### config.mk
export PLATFORM = ihp-sg13g2
export DESIGN_NAME = exec_writeback_unit
export DESIGN_NICKNAME = d
export VERILOG_FILES = /design/src/rtl/exec_writeback_unit.sv
export SDC_FILE = /design/constraint.sdc
export NUM_CORES = 1
export LEC_CHECK = 0
export ABC_AREA = 1
export ABC_CLOCK_PERIOD_IN_PS = 4890
export BUFFER_PORTS_ARGS = -buffer_cell sg13g2_buf_4
export CAP_MARGIN = 10
export CORE_MARGIN = 18
export CORE_UTILIZATION = 52
export CTS_CLUSTER_DIAMETER = 150
export DETAILED_ROUTE_END_ITERATION = 7
export GPL_TIMING_DRIVEN = 1
export PLACE_DENSITY_LB_ADDON = 0.05
export SYNTH_ARGS = -nofsm -noshare
export SYNTH_HDL_FRONTEND = slang
export SYNTH_SLANG_ARGS = --single-unit
### constraint.sdc
create_clock -name clk -period 4.89 [get_ports clk]
set_input_delay 0.489 -clock clk [delete_from_list [all_inputs] [get_ports clk]]
set_output_delay 0.489 -clock clk [all_outputs]
set_load 0.02 [all_outputs]
### src/rtl/exec_writeback_unit.sv
// Execute/write-back stage: single-cycle ALU ops plus optional shift-add multiply.
// Optional feature macro: EXEC_MUL_EN (16-cycle multiplier; otherwise MUL flags illegal).
module exec_writeback_unit #(
  parameter int W    = 16,
  parameter int RIDX = 3
) (
  input  logic            clk,
  input  logic            reset,
  input  logic            issue_valid,
  output logic            issue_ready,
  input  logic [2:0]      op,
  input  logic [RIDX-1:0] rd_in,
  input  logic [W-1:0]    a,
  input  logic [W-1:0]    b,
  output logic            we,
  output logic [RIDX-1:0] rd,
  output logic [W-1:0]    wd,
  output logic            flag_z,
  output logic            flag_c,
  output logic            illegal,
  output logic            busy
);

  typedef enum logic [1:0] {S_IDLE, S_MUL, S_WB} state_t;
  typedef enum logic [2:0] {
    OP_ADD = 3'b000, OP_SUB = 3'b001, OP_AND = 3'b010, OP_OR  = 3'b011,
    OP_XOR = 3'b100, OP_SHL = 3'b101, OP_SHR = 3'b110, OP_MUL = 3'b111
  } op_t;

  state_t         state;
  op_t            op_dec;
  logic           accept;
  logic [W-1:0]   alu_res;
  logic           alu_c;
  logic           alu_c_upd;
  logic [W:0]     sum_ext;
  logic [W:0]     diff_ext;

  assign op_dec   = op_t'(op);
  assign accept   = issue_valid & issue_ready;
  assign sum_ext  = {1'b0, a} + {1'b0, b};
  assign diff_ext = {1'b0, a} - {1'b0, b};

  // Extended-width difference: its top bit is exactly the unsigned borrow (a < b).
  always_comb begin
    alu_res   = '0;
    alu_c     = 1'b0;
    alu_c_upd = 1'b0;
    unique case (op_dec)
      OP_ADD: begin
        alu_res   = sum_ext[W-1:0];
        alu_c     = sum_ext[W];
        alu_c_upd = 1'b1;
      end
      OP_SUB: begin
        alu_res   = diff_ext[W-1:0];
        alu_c     = diff_ext[W];
        alu_c_upd = 1'b1;
      end
      OP_AND:  alu_res = a & b;
      OP_OR:   alu_res = a | b;
      OP_XOR:  alu_res = a ^ b;
      OP_SHL:  alu_res = a << b[3:0];
      OP_SHR:  alu_res = a >> b[3:0];
      default: alu_res = '0;
    endcase
  end

`ifdef EXEC_MUL_EN
  localparam int CNT_W = $clog2(W);
  localparam logic [CNT_W-1:0] CNT_LAST = CNT_W'(W - 1);

  logic [W-1:0]     a_sh;
  logic [W-1:0]     b_sh;
  logic [W-1:0]     acc;
  logic [W-1:0]     acc_next;
  logic [CNT_W-1:0] cnt;
  logic [RIDX-1:0]  rd_lat;

  assign acc_next    = b_sh[0] ? (acc + a_sh) : acc;
  assign issue_ready = (state != S_MUL);
`else
  assign issue_ready = 1'b1;
  assign busy        = 1'b0;
`endif

  always_ff @(posedge clk or posedge reset) begin
    if (reset) begin
      state   <= S_IDLE;
      we      <= 1'b0;
      rd      <= '0;
      wd      <= '0;
      flag_z  <= 1'b0;
      flag_c  <= 1'b0;
      illegal <= 1'b0;
`ifdef EXEC_MUL_EN
      busy    <= 1'b0;
      cnt     <= '0;
      a_sh    <= '0;
      b_sh    <= '0;
      acc     <= '0;
      rd_lat  <= '0;
`endif
    end else begin
      we      <= 1'b0;
      illegal <= 1'b0;
      case (state)
        S_MUL: begin
`ifdef EXEC_MUL_EN
          acc  <= acc_next;
          a_sh <= a_sh << 1;
          b_sh <= b_sh >> 1;
          cnt  <= cnt + 1'b1;
          if (cnt == CNT_LAST) begin
            state  <= S_WB;
            busy   <= 1'b0;
            we     <= 1'b1;
            rd     <= rd_lat;
            wd     <= acc_next;
            flag_z <= (acc_next == '0);
          end
`else
          state <= S_IDLE;
`endif
        end
        default: begin
          if (accept) begin
            if (op_dec == OP_MUL) begin
`ifdef EXEC_MUL_EN
              state  <= S_MUL;
              busy   <= 1'b1;
              a_sh   <= a;
              b_sh   <= b;
              acc    <= '0;
              cnt    <= '0;
              rd_lat <= rd_in;
`else
              state   <= S_IDLE;
              illegal <= 1'b1;
`endif
            end else begin
              state  <= S_WB;
              we     <= 1'b1;
              rd     <= rd_in;
              wd     <= alu_res;
              flag_z <= (alu_res == '0);
              if (alu_c_upd) flag_c <= alu_c;
            end
          end else begin
            state <= S_IDLE;
          end
        end
      endcase
    end
  end

endmodule
Yosys cells after proc, flatten, opt, wreduce, memory -nomap -nowiden --
Index checks and enable logic that the tools add are counted.
Operators by class: add/sub/neg operators 2, eq/ne operators 8, shift-type cells 2, mux-type cells 12, bitwise gates (word level) 5, reductions and logical operators 5
Operators by type and width (number):
- $pmux 16 s7 | 1
- $add 16x16->17 | 1
- $sub 16x16->17 | 1
- $and 16x16->16 | 1
- $logic_not 16->1 | 1
- $or 16x16->16 | 1
- $shl 16x4->16 | 1
- $shr 16x4->16 | 1
- $xor 16x16->16 | 1
- $eq 3x3->1 const B | 4
- $mux 1 | 7
- $eq 3x2->1 const B | 2
- $mux 2 | 3
- $reduce_and 4->1 | 1
- $eq 3x1->1 const B | 1
- $logic_not 3->1 | 1
- $reduce_and 3->1 | 1
- $eq 2x1->1 const B | 1
- $not 1->1 | 2
- $pmux 1 s2 | 1
- $reduce_or 2->1 | 1
Storage, ports and cells: register bits after elaboration 25, output and inout port bits 25

Depth between registers and ports, before layout --
word-level depth 4, depth in mapped cells 33, depth with buffers taken out 33

Least setup slack after synthesis --
OpenSTA, ideal clock, no wires.
path kind input port to flip-flop, from input b[1], to register flag_z, library setup time 118 ps, data arrival time 2124 ps, required time 4772 ps, path slack 2648 ps, stages on the path 31, cell sequence buf_16 > xnor2_1 > nand2_2 > nand2_2 > nand2_2 > nand2_2 > nand2_2 > nand2_2 > nand2_2 > nand2_2 > nand2_2 > nand2_2 > nand2_2 > nand2_2 > nand2_2 > nand2_2 > nand2_2 > nand2_2 > nand2_2 > nand2_2 > nand2_2 > nand2_2 > nand2_2 > nand2_2 > nand2_2 > nand3_1 > nand2_2 > nor2_2 > nor2b_2 > nand3_1 > nand2_1
Between the ends: cells in the longest elaborated chain, start to end 3
Ends and longest elaborated chain:
- from (decl) | line 14 | input logic [W-1:0] b,
- $sub 16x16->17, or another cell as far along | line 42 | assign diff_ext = {1'b0, a} - {1'b0, b};
- $pmux 16 s7 * | line 49 | unique case (op_dec)
- $logic_not 16->1 * | line 146 | flag_z <= (alu_res == '0);
- to (signal assigned) | line 146
- to (decl) | line 18 | output logic flag_z,
Mark *: on every way between the ends. The rest lies on a longest branch, timed or not. A chain may end at the register's enable or synchronous reset.

Worst setup path after layout --
from input b[0], to register flag_z
The elaborated chain is that of the path after synthesis.

==> results.md <==
- The first TritonRoute pass finished after 5 iterations.
- In the global route stage, overall resource usage came out at about a tenth.
- The floorplan has 29 rows.
- For this run, the leading register cell type out of synthesis is sg13g2_dfrbpq_1.
- The worst path needs 2.743 ns of the cycle, external delays included.
- Signal routing reaches up to Metal5.
- The standard cell core area is about 0.012 mm².
- The worst clock skew on the final layout is 0 ns.
- After routing, the total negative slack on setup checks comes to 0 ns.
- The routed layout has 4,604 vias.
- Among cell families on the critical path, the largest total delay comes from simple AND/OR/NAND/NOR gates.
- The distinct cell type count of the synthesized netlist is 34.
- The via count of the first global-routing pass came to between 4,000 and 5,000.
- The class of the tightest hold or removal check is reg -> reg.
- The die area is ~0.022 mm².
- Clock latency on the worst-skew pair, taken at its later pin, is around 0.19 ns.
- Setup repair after global routing left no endpoint under its margin.
- The routed wire length on Metal4 is 1.042 mm.
- The repair_antennas step left the layout with diodes totalling 0.
- The total overflow left after global routing is 0.
- The ratio of cells with drive above 1 in the final layout is between 10% and 20%.
- The mean area per synthesized cell is about 10 µm².
- The area fraction in compound gates after synthesis is about a fifth.
- The cell chosen for the clock root is sg13g2_buf_4.
- Synthesis handed over a netlist of between 600 and 700 instances.
- In this run the deepest clock path goes through 2 buffers.
- The worst-case hold slack is 0.3009 ns.
- TritonCTS built the clock tree.
- The final RePlAce weighted congestion is 0.5761.
- The total standard cell area after synthesis is 0.006726 mm².
- The H-tree was split into 2 levels.
- The required time reported for the critical path endpoint is slightly below 5 ns.
- For this design the top-level I/O count stands at 66.
- The final cycle utilization of the critical path is between 50% and 60%.
- The remaining design rule violation count is 0.
- The horizontal die dimension is between 100 and 150 µm.
- The commonest cells after synthesis are sg13g2_nand2_1, sg13g2_inv_1, sg13g2_nand3_1.
- The final layout contains approximately 770 nets.
- The number of hold-slack violations in the final timing report is 0.
- The library cell with the highest instance count after synthesis is sg13g2_nand2_1.
- The number of hold-repair buffers added at the cts stage is 0.
- The overall routed net length is between 15 and 20 mm.
- The first global-routing pass estimated 27.22 mm of wire.
- The number of tap instances is 0.
- The number of buffers added by the clock tree synthesis step is 5.
- The count of nets left with antenna violations once routing finished came out at 0.
- The areal power density over the cells is roughly 85 mW/mm².
- Data on the critical path arrives at its endpoint at ~2.8 ns.
- The sum of net half-perimeters after detailed placement is 14.68 mm.
- After clock tree synthesis, the clock-pin slew on the worst setup and hold paths is ~0.040 ns.
- Across the run, the number of max-cap violations was 0.
- For this configuration, the core starts out at a cell density of between 50% and 60%.
- The mux contribution to synthesized area is slightly below 5%.
- Entering global routing, the biggest net connects 9 pins.
- At the pin with the least slew margin, the transition time is slightly below 0.6 ns.
- The fraction of the yosys area taken by sequential cells is 16.75%.
- Based on the critical path, the design can be clocked at up to roughly 0.36 GHz.
- The max-slew violation count is 0.
- For this block, the initial DRC count from the detailed router was between 300 and 400.
- The number of endpoints failing setup at the final stage is 0.
- The dominant cell type by area after synthesis is sg13g2_dfrbpq_1.
- The number of max-fanout violations in the final report came to 0.
- Gates resized during post-CTS repair numbered 0.
- The fraction of the mapped netlist area in simple logic gates is 45.97%.
- The post-layout total power is 648.4 µW.
- The synthesized netlist devotes 1.295% of its cell area to XOR and XNOR gates.
- In the post-synthesis netlist, the biggest area contributors are sg13g2_dfrbpq_1, sg13g2_nand2_1, sg13g2_nand3_1.
- The worst setup path is launched from a primary input.
- The die span in y is around 150 µm.
- The number of nets in the synthesized netlist is 694.
- The fraction of synthesized cell area taken by the top area cell type is 16.75%.
- The Metal2 routed wirelength after detailed routing is just under 9 mm.
- On the worst path, the slowest cell contributes a delay of roughly 0.23 ns.
- Across the whole layout, storage elements account for 0.001127 mm².
- The largest vdd supply drop is between 1 and 1.5 mV.
- The critical path contains buffers and inverters numbering 4 combined.
- The main combinational cell family by area after synthesis is simple AND/OR/NAND/NOR gates.
- The count of synthesis-stage warnings from yosys is 1.
- The number of buffers added on ports is 63.
- Measured against its own limit, the worst slew margin works out to around 76%.
- The leakage power of the design is 330.6 nW.
- The area added between synthesis and finish is 13.46%.
- In the final layout, the multi-input gates occupy roughly 0.0048 mm².
- Wire segments on Metal3 add up to between 7 and 8 mm in the final route.
- After detailed routing, the number of vias per cell comes to around 6.3.
- The clock sink count is 23.
- The critical path's slowest cell is sg13g2_a221oi_1.
- After detailed routing, the average wire length per cell comes to about 24 µm.
- The final-layout fill cell count is 748.
- The worst setup path is captured at a register.
- The run finished with clean final reports.
- Along the worst path, the maximum fanout reaches 8.
- After clock tree synthesis, the setup repair step added 0 buffers.
- The classification of the worst setup path is in -> reg.
- The number of register bits inferred by synthesis is 23.
- The initial antenna violation count came to 0.
state kept, by name, indices dropped and copies added, names as in the netlist:
| signal | count |
|---|---|
| flag_c | 1 |
| flag_z | 1 |
| illegal | 1 |
| rd | 3 |
| wd | 16 |
| we | 1 |
layout make-up:
cell class	instances	area share (%)
multi-input cells	516	62.67
repair buffers	97	15.22
flip-flops and latches	23	14.76
inverters	83	6.134
clock buffers	5	0.9510
tie cells	2	0.1902
clock inverters	1	0.07133
tightest hold or removal path, cell delays in order, from the launching register on:
cell             delay [ns]
sg13g2_dfrbpq_1        0.18
sg13g2_inv_1           0.03
sg13g2_a22oi_1         0.05
routing by layer:
metal / up-vias / GRT usage, %
Metal5: - / 0
Metal4: 2 / 0
Metal3: 183 / 15.87
Metal2: 2106 / 27.28
Metal1: 2313 / -
worst paths after layout:
| path | start | end | slack (ns) | cells past startpoint |
|---|---|---|---|---|
| worst max-delay path | b[0] | flag_z | 2.15 | 25 |
| min in group asynchronous | reset | illegal | 0.58 | 2 |
| worst min-delay path | flag_c | flag_c | 0.30 | 2 |
| worst min register to register | flag_c | flag_c | 0.30 | 2 |
| worst max register to register | wd[3] | wd[3] | 4.42 | 2 |
| max in group asynchronous | reset | flag_z | 3.58 | 5 |
report_power, final:
part	total, mW	internal (mW)	switching (mW)
Sequential	0.299	0.289	0.0101
Clock	0.0790	0.0383	0.0405
Combinational	0.271	0.113	0.158
Total	0.648	0.440	0.208
through the flow:
stage	area, µm²	utilization [%]	setup WS (ns)	cells
3_3_place_gp	7553	60.83	2.097	721
6_report	7631	61.46	2.147	727
3_5_place_dp	7553	60.83	1.980	721
2_1_floorplan	6726	-	2.648	653
5_1_grt	7631	61.46	1.857	727
4_1_cts	7631	61.46	2.175	727
cells by family after synthesis:
kind of cell | after synthesis
flip-flops | 23
AND/OR/NAND/NOR | 361
multiplexers | 18
XOR/XNOR | 6
buffers and inverters | 112
AO/OA/AOI/OAI | 131
other | 2
layout by cell type, fill, tap and decap left out, drive strengths merged:
cell and count:
and3 1, a21o 7, nor4 3, nand4 9
nor3 17, nand2b 26, nor2b 5, a21oi 65
xnor2 6, a22oi 11, o21ai 41, buf 102
inv 84, dfrbpq 23, nand3b 4, and2 3
nor2 66, tielo 1, nand2 162, a221oi 7
mux2 18, nand3 65, tiehi 1
Power figures use the tool's default switching activity.
